This run uses the ASAP7 PDK with modified .lib files. The gates' delay, capacitance and power values were changed, so the results differ from those of the original ASAP7. The other PDK files (.lef, .gds, wire RC) are unchanged.

==> src/rtl/i2c_pkg.sv <==
`default_nettype none
// ============================================================================
// Module   : i2c_pkg
// Brief    : Shared constants for the I2C bus-activity monitor: bus-state
//            encodings and counter widths.
// Revision : 1.0 - initial release
// ============================================================================
package i2c_pkg;

  // Glitch-filter persistence counter width (covers FILT_LEN up to 15)
  localparam int FILT_CNT_W = 4;

  // Width of the activity-stretch and bus-free counters
  localparam int CNT_W = 16;

  // Bus-state encodings as presented on o_bus_state
  localparam logic [1:0] BUS_IDLE      = 2'b00;
  localparam logic [1:0] BUS_BUSY      = 2'b01;
  localparam logic [1:0] BUS_FREE_WAIT = 2'b10;

  typedef enum logic [1:0] {
    ST_IDLE      = BUS_IDLE,
    ST_BUSY      = BUS_BUSY,
    ST_FREE_WAIT = BUS_FREE_WAIT
  } bus_state_e;

endpackage
`default_nettype wire

==> src/rtl/i2c_sync_filter.sv <==
`default_nettype none
// ============================================================================
// Module   : i2c_sync_filter
// Brief    : Multi-stage synchroniser followed by a persistence glitch filter
//            for one raw open-drain pad line. Idles (and resets) high.
// Revision : 1.0 - initial release
// ============================================================================
module i2c_sync_filter
  import i2c_pkg::*;
#(
  parameter int SYNC_STAGES = 2,
  parameter int FILT_LEN    = 3
) (
  input  logic i_sys_clk,
  input  logic i_rst,
  input  logic i_raw,
  output logic o_filt
);

  // Counter value at which a persisting difference is accepted
  localparam logic [FILT_CNT_W-1:0] FILT_LAST = FILT_CNT_W'(FILT_LEN - 1);

  logic [SYNC_STAGES-1:0] sync_q;
  logic                   sync_w;
  logic [FILT_CNT_W-1:0]  cnt_q, cnt_d;
  logic                   filt_q, filt_d;

  assign sync_w = sync_q[SYNC_STAGES-1];
  assign o_filt = filt_q;

  // Shift the asynchronous pad level through the synchroniser chain
  always_ff @(posedge i_sys_clk or posedge i_rst) begin
    if (i_rst) begin
      sync_q <= '1;
    end else begin
      sync_q <= {sync_q[SYNC_STAGES-2:0], i_raw};
    end
  end

  // Count how long the synchronised level has disagreed with the filtered one
  always_comb begin
    cnt_d  = '0;
    filt_d = filt_q;
    if (sync_w != filt_q) begin
      if (cnt_q >= FILT_LAST) begin
        filt_d = sync_w;
      end else begin
        cnt_d = cnt_q + 1'b1;
      end
    end
  end

  // Filter state registers
  always_ff @(posedge i_sys_clk or posedge i_rst) begin
    if (i_rst) begin
      cnt_q  <= '0;
      filt_q <= 1'b1;
    end else begin
      cnt_q  <= cnt_d;
      filt_q <= filt_d;
    end
  end

endmodule
`default_nettype wire

==> src/rtl/i2c_bus_activity_mon.sv <==
`default_nettype none
// ============================================================================
// Module   : i2c_bus_activity_mon
// Brief    : Always-on I2C bus monitor. Filters SCL/SDA, detects START/STOP,
//            tracks bus ownership and produces a stretched activity level
//            for the power manager's wake/idle logic.
// Revision : 1.0 - initial release
// ============================================================================
module i2c_bus_activity_mon
  import i2c_pkg::*;
#(
  parameter int SYNC_STAGES     = 2,
  parameter int FILT_LEN        = 3,
  parameter int HOLD_CYCLES     = 16,
  parameter int BUS_FREE_CYCLES = 64
) (
  input  logic       i_sys_clk,
  input  logic       i_rst,
  input  logic       i_scl,
  input  logic       i_sda,
  input  logic       i_enable,
  output logic       o_scl_filt,
  output logic       o_sda_filt,
  output logic       o_start_det,
  output logic       o_stop_det,
  output logic       o_bus_activity,
  output logic       o_bus_busy,
  output logic [1:0] o_bus_state
);

  localparam logic [CNT_W-1:0] HOLD_LOAD = CNT_W'(HOLD_CYCLES);
  localparam logic [CNT_W-1:0] FREE_LAST = CNT_W'(BUS_FREE_CYCLES);

  logic scl_f_w, sda_f_w;

  i2c_sync_filter #(
    .SYNC_STAGES (SYNC_STAGES),
    .FILT_LEN    (FILT_LEN)
  ) u_scl_filt (
    .i_sys_clk (i_sys_clk),
    .i_rst     (i_rst),
    .i_raw     (i_scl),
    .o_filt    (scl_f_w)
  );

  i2c_sync_filter #(
    .SYNC_STAGES (SYNC_STAGES),
    .FILT_LEN    (FILT_LEN)
  ) u_sda_filt (
    .i_sys_clk (i_sys_clk),
    .i_rst     (i_rst),
    .i_raw     (i_sda),
    .o_filt    (sda_f_w)
  );

  assign o_scl_filt = scl_f_w;
  assign o_sda_filt = sda_f_w;

  // Previous filtered levels for edge detection
  logic scl_q, sda_q;

  // Keep tracking the filtered lines even when disabled so re-enable is clean
  always_ff @(posedge i_sys_clk or posedge i_rst) begin
    if (i_rst) begin
      scl_q <= 1'b1;
      sda_q <= 1'b1;
    end else begin
      scl_q <= scl_f_w;
      sda_q <= sda_f_w;
    end
  end

  // A simultaneous SCL change fails the scl_q & scl term, so it masks both
  logic start_w, stop_w, scl_fall_w, edge_w, lines_high_w;
  assign start_w      = scl_q & scl_f_w & sda_q & ~sda_f_w;
  assign stop_w       = scl_q & scl_f_w & ~sda_q & sda_f_w;
  assign scl_fall_w   = scl_q & ~scl_f_w;
  assign edge_w       = (scl_q != scl_f_w) | (sda_q != sda_f_w);
  assign lines_high_w = scl_f_w & sda_f_w;

  bus_state_e       state_q, state_d;
  logic [CNT_W-1:0] free_q, free_d, free_inc_w;
  logic [CNT_W-1:0] hold_q, hold_d;

  // free_q never exceeds BUS_FREE_CYCLES-1, so the increment cannot wrap
  assign free_inc_w = free_q + 1'b1;

  // Bus-ownership next state and bus-free timer
  always_comb begin
    state_d = state_q;
    free_d  = '0;
    if (!i_enable) begin
      state_d = ST_IDLE;
    end else begin
      case (state_q)
        ST_IDLE: begin
          if (start_w || scl_fall_w) state_d = ST_BUSY;
        end
        ST_BUSY: begin
          if (stop_w) state_d = ST_FREE_WAIT;
        end
        ST_FREE_WAIT: begin
          if (start_w || !lines_high_w) begin
            state_d = ST_BUSY;
          end else if (free_inc_w >= FREE_LAST) begin
            state_d = ST_IDLE;
          end else begin
            free_d = free_inc_w;
          end
        end
        default: state_d = ST_IDLE;
      endcase
    end
  end

  // Bus-state and bus-free counter registers
  always_ff @(posedge i_sys_clk or posedge i_rst) begin
    if (i_rst) begin
      state_q <= ST_IDLE;
      free_q  <= '0;
    end else begin
      state_q <= state_d;
      free_q  <= free_d;
    end
  end

  // Activity stretch: reload on any filtered edge (reload beats terminal count)
  always_comb begin
    hold_d = '0;
    if (i_enable) begin
      if (edge_w) begin
        hold_d = HOLD_LOAD;
      end else if (hold_q != '0) begin
        hold_d = hold_q - 1'b1;
      end
    end
  end

  logic       start_det_q, stop_det_q, activity_q, busy_q;
  logic [1:0] state_out_q;

  // Registered outputs; detection and activity are suppressed while disabled
  always_ff @(posedge i_sys_clk or posedge i_rst) begin
    if (i_rst) begin
      hold_q      <= '0;
      start_det_q <= 1'b0;
      stop_det_q  <= 1'b0;
      activity_q  <= 1'b0;
      busy_q      <= 1'b0;
      state_out_q <= BUS_IDLE;
    end else begin
      hold_q      <= hold_d;
      start_det_q <= i_enable & start_w;
      stop_det_q  <= i_enable & stop_w;
      activity_q  <= i_enable & ((hold_q != '0) | (state_q == ST_BUSY));
      busy_q      <= (state_q != ST_IDLE);
      state_out_q <= state_q;
    end
  end

  assign o_start_det    = start_det_q;
  assign o_stop_det     = stop_det_q;
  assign o_bus_activity = activity_q;
  assign o_bus_busy     = busy_q;
  assign o_bus_state    = state_out_q;

endmodule
`default_nettype wire

==> config.mk <==
export PLATFORM = asap7
export DESIGN_NAME = i2c_bus_activity_mon
export DESIGN_NICKNAME = d
export VERILOG_FILES = /design/src/rtl/i2c_pkg.sv /design/src/rtl/i2c_sync_filter.sv /design/src/rtl/i2c_bus_activity_mon.sv
export SDC_FILE = /design/constraint.sdc
export NUM_CORES = 1
export LEC_CHECK = 0
export ABC_CLOCK_PERIOD_IN_PS = 630
export BUFFER_PORTS_ARGS = -buffer_cell BUFx4_ASAP7_75t_R
export CAP_MARGIN = 20
export CORE_MARGIN = 1.5
export CORE_UTILIZATION = 41
export CORNER = WC
export CTS_CLUSTER_DIAMETER = 10
export DETAILED_ROUTE_END_ITERATION = 6
export SYNTH_ARGS = -nofsm -noshare
export SYNTH_HDL_FRONTEND = slang
export SYNTH_HIERARCHICAL = 1
export SYNTH_MINIMUM_KEEP_SIZE = 0
export SYNTH_SLANG_ARGS = --single-unit
export WC_NLDM_LIB_FILES = /design/modified/asap7sc7p5t_AO_RVT_SS_nldm_211120.lib /design/modified/asap7sc7p5t_INVBUF_RVT_SS_nldm_220122.lib /design/modified/asap7sc7p5t_OA_RVT_SS_nldm_211120.lib /design/modified/asap7sc7p5t_SIMPLE_RVT_SS_nldm_211120.lib /design/modified/asap7sc7p5t_SEQ_RVT_SS_nldm_220123.lib
==> constraint.sdc <==
# times in ps, capacitances in fF
create_clock -name i_sys_clk -period 630 [get_ports i_sys_clk]
set_input_delay 0 -clock i_sys_clk [delete_from_list [all_inputs] [get_ports i_sys_clk]]
set_output_delay 0 -clock i_sys_clk [all_outputs]
set_load 2 [all_outputs]
==> asap7_excerpts/config.mk <==
# Excerpt of asap7/config.mk
# The design's config.mk overrides what is set with ?=.
export DONT_USE_CELLS          = *x1p*_ASAP7* *xp*_ASAP7*
export DONT_USE_CELLS          += SDF* ICG*
export MIN_ROUTING_LAYER       ?= M2
export MIN_CLK_ROUTING_LAYER   ?= M4
export MAX_ROUTING_LAYER       ?= M7
==> asap7_excerpts/tech.lef <==
# Excerpt of asap7/lef/asap7_tech_1x_201209.lef
LAYER M2
  TYPE ROUTING ;
  DIRECTION HORIZONTAL ;
  WIDTH 0.018 ;
  PITCH 0.045 0.036 ;
END M2
LAYER M3
  TYPE ROUTING ;
  DIRECTION VERTICAL ;
  PITCH 0.036 ;
  WIDTH 0.018 ;
END M3
LAYER M4
  TYPE ROUTING ;
  DIRECTION HORIZONTAL ;
  PITCH 0.048 ;
  WIDTH 0.024 ;
END M4
LAYER M5
  TYPE ROUTING ;
  DIRECTION VERTICAL ;
  PITCH 0.048 ;
  WIDTH 0.024 ;
END M5
LAYER M6
  TYPE ROUTING ;
  DIRECTION HORIZONTAL ;
  PITCH 0.064 ;
  WIDTH 0.032 ;
END M6
LAYER M7
  TYPE ROUTING ;
  DIRECTION VERTICAL ;
  PITCH 0.064 ;
  WIDTH 0.032 ;
  TYPE ROUTING ;
  DIRECTION VERTICAL ;
END M7
# Excerpt of asap7/lef/asap7sc7p5t_28_R_1x_220121a.lef
SITE asap7sc7p5t
  CLASS CORE ;
  SIZE 0.054 BY 0.270 ;
END asap7sc7p5t
==> asap7_excerpts/setRC.tcl <==
# Excerpt of asap7/setRC.tcl
# Resistance in kohm and capacitance in fF, per um of wire. Final timing uses extracted values instead.
set_layer_rc -layer M2 -resistance 4.62311E-02 -capacitance 1.84542E-01
set_layer_rc -layer M3 -resistance 3.63251E-02 -capacitance 1.53955E-01
set_layer_rc -layer M4 -resistance 2.03083E-02 -capacitance 1.89434E-01
set_layer_rc -layer M5 -resistance 1.93005E-02 -capacitance 1.71593E-01
set_layer_rc -layer M6 -resistance 1.18619E-02 -capacitance 1.76146E-01
set_layer_rc -layer M7 -resistance 1.25311E-02 -capacitance 1.47030E-01
set_wire_rc -signal -resistance 3.23151E-02 -capacitance 1.73323E-01
set_wire_rc -clock -resistance 5.13971E-02 -capacitance 1.44549E-01
==> asap7_excerpts/modified/cells.lib <==
/* modified .lib (not the original values) */
/* An excerpt, not the whole library; the values are the modified ones that the flow read. Cells:
   for some kinds of gate, the type with the most total area after synthesis of the first run. Some
   cells of the worst setup path after layout of the first run are included. Delay tables are given
   for some arcs of that path, cut to the rows and columns near its slews and loads. Of an arc's
   conditions, only those that set its delay on the path are kept. Further tables are examples, with
   their first few index points only. All files have the units and conditions of the first.
   Everything else is left out. */
/* /design/modified/asap7sc7p5t_AO_RVT_SS_nldm_211120.lib (modified) */
library (asap7sc7p5t_AO_RVT_SS_nldm_211120) {
  delay_model : table_lookup;
  capacitive_load_unit (1,ff);
  leakage_power_unit : "1pW";
  time_unit : "1ps";
  voltage_unit : "1V";
  input_threshold_pct_fall : 50;
  input_threshold_pct_rise : 50;
  nom_voltage : 0.63;
  output_threshold_pct_fall : 50;
  output_threshold_pct_rise : 50;
  slew_lower_threshold_pct_fall : 10;
  slew_lower_threshold_pct_rise : 10;
  slew_upper_threshold_pct_fall : 90;
  slew_upper_threshold_pct_rise : 90;
  lu_table_template (delay_template_7x7_x1) {
    variable_1 : input_net_transition;
    variable_2 : total_output_net_capacitance;
  }
  cell (AOI211x1_ASAP7_75t_R) {
    area : 0.17496;
    pin (Y) {
      direction : output;
      function : "(!A1 * !B * !C) + (!A2 * !B * !C)";
      timing () {
        related_pin : "B";
        timing_sense : negative_unate;
        timing_type : combinational;
        when : "(!A1 * A2 * !C)";
        cell_rise (delay_template_7x7_x1) {
          index_1 ("40, 80");
          index_2 ("5.76, 11.52");
          values ( \
            "64.2572, 110.514", \
            "71.9975, 118.413" \
          );
        }
      }
    }
    pin (A1) {
      direction : input;
      capacitance : 0.798768;
    }
    pin (A2) {
      direction : input;
      capacitance : 0.885005;
    }
    pin (B) {
      direction : input;
      capacitance : 0.861122;
    }
    pin (C) {
      direction : input;
      capacitance : 0.949629;
    }
  }
  cell (AOI21x1_ASAP7_75t_R) {
    area : 0.11664;
    leakage_power () {
      value : 3744.15;
    }
    pin (Y) {
      direction : output;
      function : "(!A1 * !B) + (!A2 * !B)";
    }
    pin (A1) {
      direction : input;
      capacitance : 1.08092;
    }
    pin (A2) {
      direction : input;
      capacitance : 0.92962;
    }
    pin (B) {
      direction : input;
      capacitance : 1.11967;
    }
  }
}
/* /design/modified/asap7sc7p5t_INVBUF_RVT_SS_nldm_220122.lib (modified) */
library (asap7sc7p5t_INVBUF_RVT_SS_nldm_211120) {
  lu_table_template (delay_template_7x7_x1) {
    variable_1 : input_net_transition;
    variable_2 : total_output_net_capacitance;
  }
  cell (BUFx6f_ASAP7_75t_R) {
    area : 0.1458;
    leakage_power () {
      value : 8090.53;
    }
    pin (Y) {
      direction : output;
      function : "A";
      timing () {
        related_pin : "A";
        timing_sense : positive_unate;
        timing_type : combinational;
        cell_rise (delay_template_7x7_x1) {
          index_1 ("5, 10, 20");
          index_2 ("2.88, 5.76, 11.52");
          values ( \
            "19.9175, 23.5917, 30.1105", \
            "21.7623, 25.4991, 31.9635", \
            "25.3076, 28.9511, 35.4148" \
          );
        }
      }
    }
    pin (A) {
      direction : input;
      capacitance : 1.3319;
    }
  }
  cell (INVx1_ASAP7_75t_R) {
    area : 0.04374;
    leakage_power () {
      value : 1301.17;
    }
    pin (Y) {
      direction : output;
      function : "!A";
      timing () {
        related_pin : "A";
        timing_sense : negative_unate;
        timing_type : combinational;
        cell_rise (delay_template_7x7_x1) {
          index_1 ("80, 160");
          index_2 ("2.88, 5.76, 11.52");
          values ( \
            "59.4096, 83.9408, 127.714", \
            "80.1044, 114.503, 164.036" \
          );
        }
      }
    }
    pin (A) {
      direction : input;
      capacitance : 0.572978;
    }
  }
}
/* /design/modified/asap7sc7p5t_OA_RVT_SS_nldm_211120.lib (modified) */
library (asap7sc7p5t_OA_RVT_SS_nldm_211120) {
  lu_table_template (delay_template_7x7_x1) {
    variable_1 : input_net_transition;
    variable_2 : total_output_net_capacitance;
  }
  cell (OA21x2_ASAP7_75t_R) {
    area : 0.10206;
    leakage_power () {
      value : 5515.45;
    }
    pin (Y) {
      direction : output;
      function : "(A1 * B) + (A2 * B)";
      timing () {
        related_pin : "B";
        timing_sense : positive_unate;
        timing_type : combinational;
        when : "(A1 * !A2)";
        cell_rise (delay_template_7x7_x1) {
          index_1 ("160, 320");
          index_2 ("1.44, 2.88");
          values ( \
            "61.6697, 68.0258", \
            "79.4335, 86.3235" \
          );
        }
      }
    }
    pin (A1) {
      direction : input;
      capacitance : 0.538655;
    }
    pin (A2) {
      direction : input;
      capacitance : 0.57007;
    }
    pin (B) {
      direction : input;
      capacitance : 0.558188;
    }
  }
}
/* /design/modified/asap7sc7p5t_SIMPLE_RVT_SS_nldm_211120.lib (modified) */
library (asap7sc7p5t_SIMPLE_RVT_SS_nldm_211120) {
  lu_table_template (delay_template_7x7_x1) {
    variable_1 : input_net_transition;
    variable_2 : total_output_net_capacitance;
  }
  power_lut_template (power_template_7x7_x1) {
    variable_1 : input_transition_time;
    variable_2 : total_output_net_capacitance;
  }
  cell (AND2x2_ASAP7_75t_R) {
    area : 0.08748;
    leakage_power () {
      value : 4313.66;
    }
    pin (Y) {
      direction : output;
      function : "(A * B)";
      timing () {
        related_pin : "A";
        timing_sense : positive_unate;
        timing_type : combinational;
        cell_rise (delay_template_7x7_x1) {
          index_1 ("5, 10");
          index_2 ("1.44, 2.88, 5.76");
          values ( \
            "24.0819, 28.9105, 37.4153", \
            "25.2954, 30.1217, 38.6324" \
          );
        }
      }
      internal_power () {
        related_pin : "B";
        rise_power (power_template_7x7_x1) {
          index_1 ("5, 10");
          index_2 ("1.44, 2.88, 5.76");
          values ( \
            "0.111078, 0.115918, 0.120217", \
            "0.10972, 0.114239, 0.118655" \
          );
        }
      }
    }
    pin (A) {
      direction : input;
      capacitance : 0.496721;
    }
    pin (B) {
      direction : input;
      capacitance : 0.544331;
    }
  }
  cell (NAND2x1_ASAP7_75t_R) {
    area : 0.08748;
    leakage_power () {
      value : 2580.35;
    }
    pin (Y) {
      direction : output;
      function : "(!A) + (!B)";
      timing () {
        related_pin : "A";
        timing_sense : negative_unate;
        timing_type : combinational;
        cell_rise (delay_template_7x7_x1) {
          index_1 ("5, 10");
          index_2 ("0.72, 1.44, 2.88");
          values ( \
            "12.9827, 17.0994, 25.1592", \
            "14.4088, 18.5608, 26.6541" \
          );
        }
      }
    }
    pin (A) {
      direction : input;
      capacitance : 0.980393;
    }
    pin (B) {
      direction : input;
      capacitance : 0.979911;
    }
  }
  cell (NOR2x1_ASAP7_75t_R) {
    area : 0.08748;
    leakage_power () {
      value : 2109.95;
    }
    pin (Y) {
      direction : output;
      function : "(!A * !B)";
      timing () {
        related_pin : "B";
        timing_sense : negative_unate;
        timing_type : combinational;
        cell_fall (delay_template_7x7_x1) {
          index_1 ("80, 160");
          index_2 ("0.72, 1.44");
          values ( \
            "33.7516, 42.617", \
            "46.5108, 58.6034" \
          );
        }
      }
    }
    pin (A) {
      direction : input;
      capacitance : 0.73336;
    }
    pin (B) {
      direction : input;
      capacitance : 0.74541;
    }
  }
  cell (OR3x1_ASAP7_75t_R) {
    area : 0.08748;
    leakage_power () {
      value : 1898.75;
    }
    pin (Y) {
      direction : output;
      function : "(A) + (B) + (C)";
      timing () {
        related_pin : "A";
        timing_sense : positive_unate;
        timing_type : combinational;
        cell_fall (delay_template_7x7_x1) {
          index_1 ("40, 80");
          index_2 ("1.44, 2.88");
          values ( \
            "74.3377, 86.7028", \
            "87.873, 100.518" \
          );
        }
      }
    }
    pin (A) {
      direction : input;
      capacitance : 0.659015;
    }
    pin (B) {
      direction : input;
      capacitance : 0.613084;
    }
    pin (C) {
      direction : input;
      capacitance : 0.613709;
    }
  }
  cell (TIEHIx1_ASAP7_75t_R) {
    area : 0.04374;
    leakage_power () {
      value : 1.39936;
    }
    pin (H) {
      direction : output;
      function : "1";
    }
  }
  cell (XNOR2x2_ASAP7_75t_R) {
    area : 0.16038;
    leakage_power () {
      value : 8593.5;
    }
    pin (Y) {
      direction : output;
      function : "(A * B) + (!A * !B)";
      timing () {
        related_pin : "A";
        timing_sense : positive_unate;
        timing_type : combinational;
        when : "B";
        cell_rise (delay_template_7x7_x1) {
          index_1 ("5, 10, 20");
          index_2 ("1.44, 2.88");
          values ( \
            "32.8704, 38.9367", \
            "34.2346, 40.303", \
            "36.9232, 42.9805" \
          );
        }
      }
      internal_power () {
        related_pin : "B";
        when : "!A";
        rise_power (power_template_7x7_x1) {
          index_1 ("5, 10, 20");
          index_2 ("1.44, 2.88");
          values ( \
            "0.356769, 0.36186", \
            "0.353505, 0.358488", \
            "0.350284, 0.355296" \
          );
        }
      }
    }
    pin (A) {
      direction : input;
      capacitance : 0.80295;
    }
    pin (B) {
      direction : input;
      capacitance : 0.764324;
    }
  }
}
/* /design/modified/asap7sc7p5t_SEQ_RVT_SS_nldm_220123.lib (modified) */
library (asap7sc7p5t_SEQ_RVT_SS_nldm_220123) {
  lu_table_template (delay_template_7x7) {
    variable_1 : input_net_transition;
    variable_2 : total_output_net_capacitance;
  }
  power_lut_template (passive_power_template_7x1) {
    variable_1 : input_transition_time;
  }
  cell (DFFASRHQNx1_ASAP7_75t_R) {
    area : 0.37908;
    leakage_power () {
      value : 5165.66;
    }
    pin (QN) {
      direction : output;
      function : "IQN";
      timing () {
        related_pin : "CLK";
        timing_sense : non_unate;
        timing_type : rising_edge;
        cell_fall (delay_template_7x7) {
          index_1 ("20, 40, 80");
          index_2 ("1.44, 2.88, 5.76");
          values ( \
            "128.56, 147.735, 175.47", \
            "137.881, 157.068, 184.785", \
            "152.801, 171.99, 199.735" \
          );
        }
      }
    }
    pin (CLK) {
      direction : input;
      capacitance : 0.403603;
      internal_power () {
        when : "(!D * !RESETN * !SETN * !QN)";
        rise_power (passive_power_template_7x1) {
          index_1 ("5, 10, 20");
          values ( \
            "0.144342, 0.143273, 0.14158" \
          );
        }
      }
    }
    pin (D) {
      direction : input;
      capacitance : 0.490864;
    }
    pin (RESETN) {
      direction : input;
      capacitance : 0.654743;
    }
    pin (SETN) {
      direction : input;
      capacitance : 0.954561;
    }
    ff (IQN,IQNN) {
      clear : "!SETN";
      clocked_on : "CLK";
      next_state : "!D";
      preset : "!RESETN";
    }
  }
}
The following results are with the modified .lib, not the original.
# Yosys cells after proc, flatten, opt, wreduce, memory -nomap -nowiden
# Cells that the tools add are included.
# totals
regBits	56
input_bits	5
# classes
addsub	4
magnitude_cmp	3
eq_ne	9
mux	17
bitwise	15
reduce_logical	9
# ops
cell	n
16-bit two-way mux	7
16-bit by 1-bit adder with 16-bit output, second input constant	1
16-bit by 7-bit >= comparator with 1-bit output, second input constant	1
4-bit two-way mux	4
16-bit nonzero test	1
16-bit by 1-bit subtractor with 16-bit output, second input constant	1
1-bit AND	10
2-bit two-way mux	5
4-bit by 1-bit adder with 4-bit output, second input constant	2
4-bit by 2-bit >= comparator with 1-bit output, second input constant	2
3-bit inequality test, second input constant	2
2-bit one-hot mux with 3 select lines	1
1-bit inequality test	4
4-bit inequality test, second input constant	1
2-bit AND reduction	2
1-bit NOT	3
3-bit AND reduction	1
2-bit by 1-bit == test with 1-bit output, second input constant	1
2-bit == test, second input constant	1
2-bit zero test	1
1-bit logical OR	2
1-bit OR	2
2-bit nonzero test	1
1-bit zero test	1

# Depth between registers and ports, before layout
# Gate-level depths: netlist of the first run.
# logic_depth
word_depth	7
depth_mapped	6
ltp_nobuf	5

# By module
# The synthesis of the first run kept the hierarchy.
# by_module_without_submodules
mod	instances	cells_each	area_each_um2	seq_area_each_um2
i2c_bus_activity_mon	1	127	21.753	12.131
i2c_sync_filter	2	16	2.726	1.895

# Least setup slack after synthesis of the first run
# No wires, ideal clock.
# synth_timing
kind	reg-to-reg
start	register u_sda_filt.filt_q, in the netlist u_sda_filt/o_filt
end	register hold_q[3]
arrival_ps	464.6
path_slack_ps	119.5
stages_incl_launch_ff	7
cell_sequence	DFFASRHQNx1 INVx1 NOR2x1 OR3x1 AOI211x1 BUFx6f OA21x2
# synth_between
elab_chain_cells	4
# synth_rtl
item	line_no	source
start, declared	i2c_sync_filter.sv:26	logic filt_q, filt_d;
start signal, assigned	i2c_sync_filter.sv:60	filt_q <= filt_d;
1-bit inequality test	i2c_bus_activity_mon.sv:78	assign edge_w = (scl_q != scl_f_w) | (sda_q != sda_f_w);
1-bit OR	i2c_bus_activity_mon.sv:78	
16-bit two-way mux	i2c_bus_activity_mon.sv:131	if (edge_w) begin
16-bit two-way mux	i2c_bus_activity_mon.sv:130	if (i_enable) begin
named net hold_d[3]	i2c_bus_activity_mon.sv:83	logic [CNT_W-1:0] hold_q, hold_d;
end signal, assigned	i2c_bus_activity_mon.sv:152	hold_q <= hold_d;
end, declared	i2c_bus_activity_mon.sv:83	
# The timed path passes the listed nets, and every way through them passes these cells.
# A chain may end at the register's enable or synchronous reset.

# Worst setup path after layout of the first run
# layout_timing
start	register u_sda_filt.filt_q, in the netlist u_sda_filt/o_filt
end	register hold_q[7]
# Same word-level chain as after synthesis.

# The excerpt's cells in the synthesized netlist of the first run
# synth_cells_by_type
lib_cell	n	area_um2
DFFASRHQNx1	42	15.921
AND2x2	17	1.487
XNOR2x2	8	1.283
INVx1	22	0.962
OA21x2	9	0.919
NAND2x1	7	0.612
AOI21x1	4	0.467
NOR2x1	4	0.350
OR3x1	3	0.262
AOI211x1	1	0.175
BUFx6f	1	0.146
TIEHIx1	3	0.131
other types (14)	38	4.491
total	159	27.206

# Cell delays on the worst setup path of the routed design of the first run
# With extracted wires. A load is pins plus wire; the timer also models wire resistance, so a delay can differ from the table's value at that load.
# layout_path_start
kind	reg-to-reg
launch_clock_arrival_ps	78.4
# layout_arcs
lib_cell	arc	edge_in_out	wire_delay_in_ps	input_transition_ps	load_cap_fF	arc_delay_ps
DFFASRHQNx1	CLK->QN	rise->fall	0.0	53.1	2.87	161.7
INVx1	A->Y	fall->rise	0.1	81.1	4.63	74.5
NOR2x1	B->Y	rise->fall	0.3	100.6	1.37	45.7
OR3x1	A->Y	fall->fall	0.1	45.5	2.32	83.7
AOI211x1	B->Y	fall->rise	0.2	48.9	9.70	96.9
OA21x2	B->Y	rise->rise	1.8	190.9	0.60	61.3
# layout_path_end
arrival_ps	604.7
t_required_ps	675.4
path_slack_ps	70.7

The following results are with the modified .lib, not the original.
==> results by group, run 1 <==
Clock network
  • # hold bufs at CTS: 16
  • CTS root buf: BUFx2
  • Clock net sink count: 42
  • Post CTS Setup Buffer Count: 0
  • TritonCTS buffer count: 5
  • H-tree depth: 2
  • Clock transition at path regs: about 53 ps
  • Worst-Skew Late Latency: between 70 and 80 ps
  • Post-CTS sizing: 0
  • Clock Path Buffers: 2
  • CTS tree: done

Critical path
  • Worst Path Required: 675 ps
  • Crit-path slowest cell: DFFASRHQNx1
  • Worst setup EP type: register
  • Critical path, cell by cell: INVx1 > NOR2x1 > OR3x1 > AOI211x1 > OA21x2
  • Buf+Inv Stages, Crit Path: 1
  • CP top delay family: flip-flops
  • WS Path Type: reg -> reg
  • Worst Path Max Fanout: 14
  • Crit-path max cell delay: 162 ps
  • Worst R2R Start: u_sda_filt/o_filt
  • R2R depth: 5
  • Reg-to-reg slack, setup: 71 ps
  • Stages on worst setup path: 5
  • RR Endpoint: hold_q[7]
  • Crit start category: register
  • Worst EP arrival: about 600 ps

Pwr
  • Net Sw Frac: 0.411
  • Comb pwr share: 0.583
  • Switching pwr: ~95 uW
  • Worst vdd ir: between 0.002 and 0.0025 V
  • LEAKAGE: 0.534 uW
  • Clk network pwr share: 0.127
  • PD cells: between 6000 and 7000 nW/um^2
  • Sequential power share: 0.290
  • P_int: between 100 and 150 uW

Run status
  • Outcome: finished, final reports clean

Final layout
  • Final core occ: 0.531
  • Most frequent cells in the layout: DFFASRHQNx1, TIEHIx1, BUFx2, INVx1, AND2x2
  • Layout cell share with drive strength beyond 1: 0.370
  • Antenna Diode Count: 0
  • Fin nets: 239
  • P&R area growth vs syn: 23.7%

Detailed routing
  • Antenna viol nets, final: 0
  • Vias per cell: between 5 and 6
  • DRC violations left: 0
  • DR iter-0 viols: 24
  • Post-Route WL: around 400 um
  • DR pass1 iterations: 3
  • Via Count: approximately 1600
  • Routed length per instance: ~1.4 um

Logic synthesis
  • Register bit total from synthesis: between 40 and 50
  • Mapped Cells: 159
  • Top post-synthesis cells by area: DFFASRHQNx1, AND2x2, XNOR2x2
  • Ys Warns: 34
  • Count of cell types in the netlist: 26
  • Synth top area share: 0.585
  • Sequential-to-total area share from yosys stat: 0.585
  • Cell taking the most area after synthesis: DFFASRHQNx1
  • Synth Area per Inst: 0.171 sq um
  • Netlist Area Pre-Place: roughly 27 sq um

Global route
  • Total grt overflow: 0
  • Largest net degree at the start of global routing: 33
  • Vias in the first global route: approximately 1500
  • GRT Overall Usage: 0.0438
  • First-pass GRT wire length: about 710 um

STA
  • Final Hold Fails: 0
  • Worst Tran Pin Value: roughly 250 ps
  • Layout Skew: 8.83 ps
  • Period minus WS final: about 560 ps
  • Final worst-path cycle share: 0.888
  • Slew Limit Fails: 0
  • FMAX: about 1800 MHz
  • Endpoints failing setup: 0
  • RSZ-0062 raised after global routing: false
  • Rel. slew slack: 0.221
  • Setup TNS: 0 ps

Hold path
  • Hold EP: u_scl_filt/sync_q[0]
  • Hold path start: i_scl
  • Hold path depth: 5
  • Hold WC Path Type: in -> reg

Floorplanning
  • Chip width: around 11 um
  • # IOs: 13
  • Site Rows: 29
  • Die area: between 100 and 150 sq um
  • Core area: about 63 sq um
  • Die Span Y: 11.1 um
  • Starting Density: 0.429

Place
  • Port bufs: 12
  • DP Wirelength: just under 300 um
  • GP Congestion: between 0.5 and 0.6

Flow run
  • Max-cap violations: 0
==> sequential cells by signal, summed over array words and instances (netlist names), 2 cells and up <==
| register | cells |
|---|---|
| u_sda_filt/sync_q | 2 |
| hold_q | 16 |
| free_q | 6 |
| state_q | 2 |
| u_sda_filt/cnt_q | 2 |
| u_scl_filt/sync_q | 2 |
| o_bus_state | 2 |
| u_scl_filt/cnt_q | 2 |
==> power by group through the flow <==
stage | clock, uW | combinational [uW] | sequential [uW]
6_report | 29.3 | 134 | 66.7
5_1_grt | 32.0 | 141 | 68.1
4_1_cts | 30.1 | 135 | 66.7
3_5_place_dp | 0 | 132 | 67.8
3_3_place_gp | 0 | 130 | 67.0
2_1_floorplan | 0 | 116 | 65.4
==> worst reg2reg max path, delay by kind of cell (launching register included) <==
kind / cells / stage delay [ps]
flip-flops: 1 / 162
AND/OR/NAND/NOR: 2 / 130
buffers and inverters: 1 / 75
AO/OA/AOI/OAI: 2 / 160
==> cell usage after synthesis <==
library cell	instances
OR4x1	1
AND3x2	4
NOR2x1	4
DFFASRHQNx1	42
AOI211x1	1
NAND2x1	7
AOI21x1	4
XNOR2x1	1
XOR2x2	3
AND4x2	5
OAI21x1	2
OR2x2	1
XNOR2x2	8
BUFx6f	1
AND3x1	7
AO21x1	3
AND2x2	17
TIEHIx1	3
INVx1	22
XOR2x1	2
AO221x1	1
AND5x1	3
OA21x2	9
AND5x2	1
OR3x1	3
AND4x1	4
==> area by class of cell <==
type                    instances  area, sq um
clock inverters                 1       0.0875
multi-input cells              91         10.0
flip-flops and latches         42         15.9
well taps                      58         1.69
tie cells                      42         1.84
inverters                      22        0.977
fillers                       337         29.8
clock buffers                   7        0.569
repair buffers                 30         2.54
==> worst max path at each step <==
| stage | startpoint | endpoint | slack, ps |
|---|---|---|---|
| 2_1_floorplan | u_sda_filt/o_filt | hold_q[3] | 120 |
| 3_3_place_gp | u_sda_filt/o_filt | hold_q[7] | 89 |
| 3_5_place_dp | u_sda_filt/o_filt | hold_q[10] | 76 |
| 4_1_cts | u_sda_filt/o_filt | hold_q[6] | 66 |
| 5_1_grt | u_sda_filt/o_filt | hold_q[10] | 38 |
| 6_report | u_sda_filt/o_filt | hold_q[7] | 71 |
==> logic make-up after synthesis <==
logic type | synth area share
and+or+nand+nor | 0.204
DFF | 0.585
buffers and inverters | 0.0407
AOI/OAI and AO/OA | 0.0809
xor gates and xnor gates | 0.0841
other | 0.00482
==> stage by stage <==
step           total power, uW  setup WS, ps  std cells  hold slack (ps)  area, sq um
3_3_place_gp               197          89.3        268             12.0         31.8
6_report                   230          70.7        293             13.4         33.7
5_1_grt                    241          37.8        293             4.64         33.7
2_1_floorplan              182           120        198            -25.5         28.9
4_1_cts                    231          66.3        292            0.162         33.6
3_5_place_dp               200          76.0        268             12.1         31.8
==> per-layer routing <==
| metal | wire length (um) | vias up | share of wire | global-route usage |
|---|---|---|---|---|
| M1 | - | 623 | - | - |
| M2 | 168 | 923 | 0.41 | 0.0999 |
| M3 | 211 | 61 | 0.51 | 0.0862 |
| M4 | 26 | 6 | 0.063 | 0.0172 |
| M5 | 5 | 0 | 0.012 | 0.0101 |
| M6 | 0 | 0 | 0 | 0 |
| M7 | 0 | - | 0 | 0 |
(Power assumes the default switching activity.)
==> run 2: changes to the inputs <==
- CORE_ASPECT_RATIO: unset -> 1.4
The following results are with the modified .lib, not the original.
==> run 2 against run 1 <==
  * Worst hold slack lost 1.9 ps
  * Core utilization down 0.66 points
  * Largest power group unchanged
  * Global-route usage shrank 0.29 points
  * Highest routed layer unchanged
  * Via count fell by 2.4%
  * Sequential power down 0.6%
  * Wire length fell by 5.4%
  * Maximum frequency rose by 0.46%
  * Register-to-register slack gained 3 ps
  * Critical path type unchanged
  * Total power fell by 1.3%
==> results by group, run 2 (synthesized netlist as in run 1, its figures left out) <==
STA
  • Slew Limit Fails: 0
  • RSZ-0062 raised after global routing: false
  • Hold_ws: around 11 ps
  • Final Hold Fails: 0
  • Period minus WS final: 557 ps
  • Final worst-path cycle share: 0.884
  • Setup TNS: 0 ps
  • Layout Skew: just over 9 ps
  • Worst Tran Pin Value: 241 ps
  • Endpoints failing setup: 0
  • FMAX: between 1500 and 2000 MHz
  • Rel. slew slack: 0.247

Detailed routing
  • Antenna viol nets, final: 0
  • Vias per cell: slightly above 5
  • DR pass1 iterations: 2
  • Via Count: 1575
  • Routed length per instance: ~1.3 um
  • DR iter-0 viols: 12
  • DRC violations left: 0
  • Post-Route WL: 389 um

Pwr
  • Sequential power share: 0.292
  • Net Sw Frac: 0.413
  • Worst vdd ir: approximately 0.0018 V
  • Switching pwr: roughly 94 uW
  • Clk network pwr share: 0.124
  • PD cells: 6690 nW/um^2
  • Comb pwr share: 0.585
  • LEAKAGE: about 0.53 uW
  • Final Power: 227 uW
  • P_int: about 130 uW

Final layout
  • Final Non-Filler Cells: 305
  • Antenna Diode Count: 0
  • Register area: between 15 and 20 sq um
  • Top Registers: hold_q (16), free_q (6)
  • P&R area growth vs syn: 24.9%
  • Most frequent cells in the layout: DFFASRHQNx1, TIEHIx1, BUFx2, INVx1, AND2x2
  • Biggest register: hold_q
  • Fin nets: between 200 and 250
  • Area of the multi-input gates: ~10 sq um
  • Max reg flops: 16
  • # fillers: about 360
  • Layout cell share with drive strength beyond 1: 0.370

Global route
  • First-pass GRT wire length: 677 um
  • Largest net degree at the start of global routing: 33
  • GRT Overall Usage: 0.0409
  • Total grt overflow: 0
  • Vias in the first global route: 1525

Clock network
  • H-tree depth: 2
  • TritonCTS buffer count: 5
  • Clock transition at path regs: about 58 ps
  • Clock net sink count: 42
  • CTS tree: done
  • Clock Path Buffers: 2
  • Worst-Skew Late Latency: approximately 81 ps
  • CTS root buf: BUFx2

Critical path
  • Worst EP arrival: just over 600 ps
  • Crit path from: u_sda_filt/o_filt
  • Crit-path max cell delay: 164 ps
  • Critical path, cell by cell: INVx1 > NOR2x1 > OR3x1 > AOI211x1 > OA21x2
  • Worst Path Max Fanout: 14
  • Crit-path slowest cell: DFFASRHQNx1
  • Worst R2R Start: u_sda_filt/o_filt
  • Worst setup EP type: register
  • Crit start category: register
  • Worst Path Required: roughly 680 ps
  • WS Path Type: reg -> reg

Run status
  • Outcome: finished, final reports clean

Floorplanning
  • Core area: 64.8 sq um
  • Die Span Y: around 13 um
  • Site Rows: 35
  • Chip width: slightly below 10 um
  • Die area: approximately 120 sq um
  • # IOs: 13
  • Starting Density: 0.420

Place
  • Port bufs: 12
  • DP Wirelength: between 200 and 300 um
  • GP Congestion: about 0.51
  • Cells after DPL: 280

Hold path
  • Hold path start: i_scl
  • Hold WC Path Type: in -> reg

Flow run
  • Max-cap violations: 0
## run 2: cell types whose count changed in the layout (fill, tap and decap cells not counted), sizes merged
cell | before | now
BUF | 37 | 35
INV | 23 | 25
## run 2: repair_timing
item                                   CTS  global route
gates resized for setup                  0             0
endpoints found under the hold margin   53             0
setup buffers                            0             0
hold buffers                            17             0
## run 2: area by class of cell
type / count / area share
Sequential cell: 42 / 0.469
Multi-Input combinational cell: 91 / 0.296
Timing Repair Buffer: 30 / 0.0747
Tap cell: 70 / 0.0601
Tie cell: 42 / 0.0541
Inverter: 22 / 0.0288
Clock buffer: 5 / 0.0107
Clock inverter: 3 / 0.00730
## run 2: path summary, 6_finish.rpt
path,endpoint,slack [ps],cells past startpoint
min,u_scl_filt/sync_q[0],11,5
max reg2reg,hold_q[6],73,5
min reg2reg,u_sda_filt/sync_q[1],92,1
max in group asynchronous,sda_q,419,6
min in group asynchronous,u_sda_filt/cnt_q[1],26,6
max,hold_q[6],73,5
## run 2: layer usage
metal | vias to the layer above | wire length (um) | part of all wire | global-route usage
M3 | 38 | 208 | 0.53 | 0.0865
M5 | 0 | 9 | 0.023 | 0.0136
M7 | - | 0 | 0 | 0
M4 | 11 | 20 | 0.051 | 0.0158
M1 | 624 | - | - | -
M6 | 0 | 0 | 0 | 0
M2 | 902 | 151 | 0.39 | 0.0829
## run 2: power by group through the flow
stage | combinational [uW] | clock, uW | sequential [uW]
4_1_cts | 134 | 28.9 | 66.5
2_1_floorplan | 116 | 0 | 65.4
5_1_grt | 140 | 30.8 | 67.8
3_5_place_dp | 132 | 0 | 67.6
3_3_place_gp | 132 | 0 | 67.5
6_report | 133 | 28.1 | 66.3
## run 2: per-stage QoR
stage,util,area (sq um),worst slack [ps]
after detailed placement,0.496,32.1,76.1
after global routing,0.524,34.0,46.7
final,0.524,34.0,73.2
after floorplan,-,28.9,120
after CTS,0.524,34.0,69.5
after global placement,0.496,32.1,89.4
## run 2: worst max-delay path: cells and delay by family, from the launching register on
| kind | cells | cell delay, ps |
|---|---|---|
| compound gates | 2 | 154 |
| flops | 1 | 164 |
| buf+inv | 1 | 75 |
| simple gates | 2 | 129 |
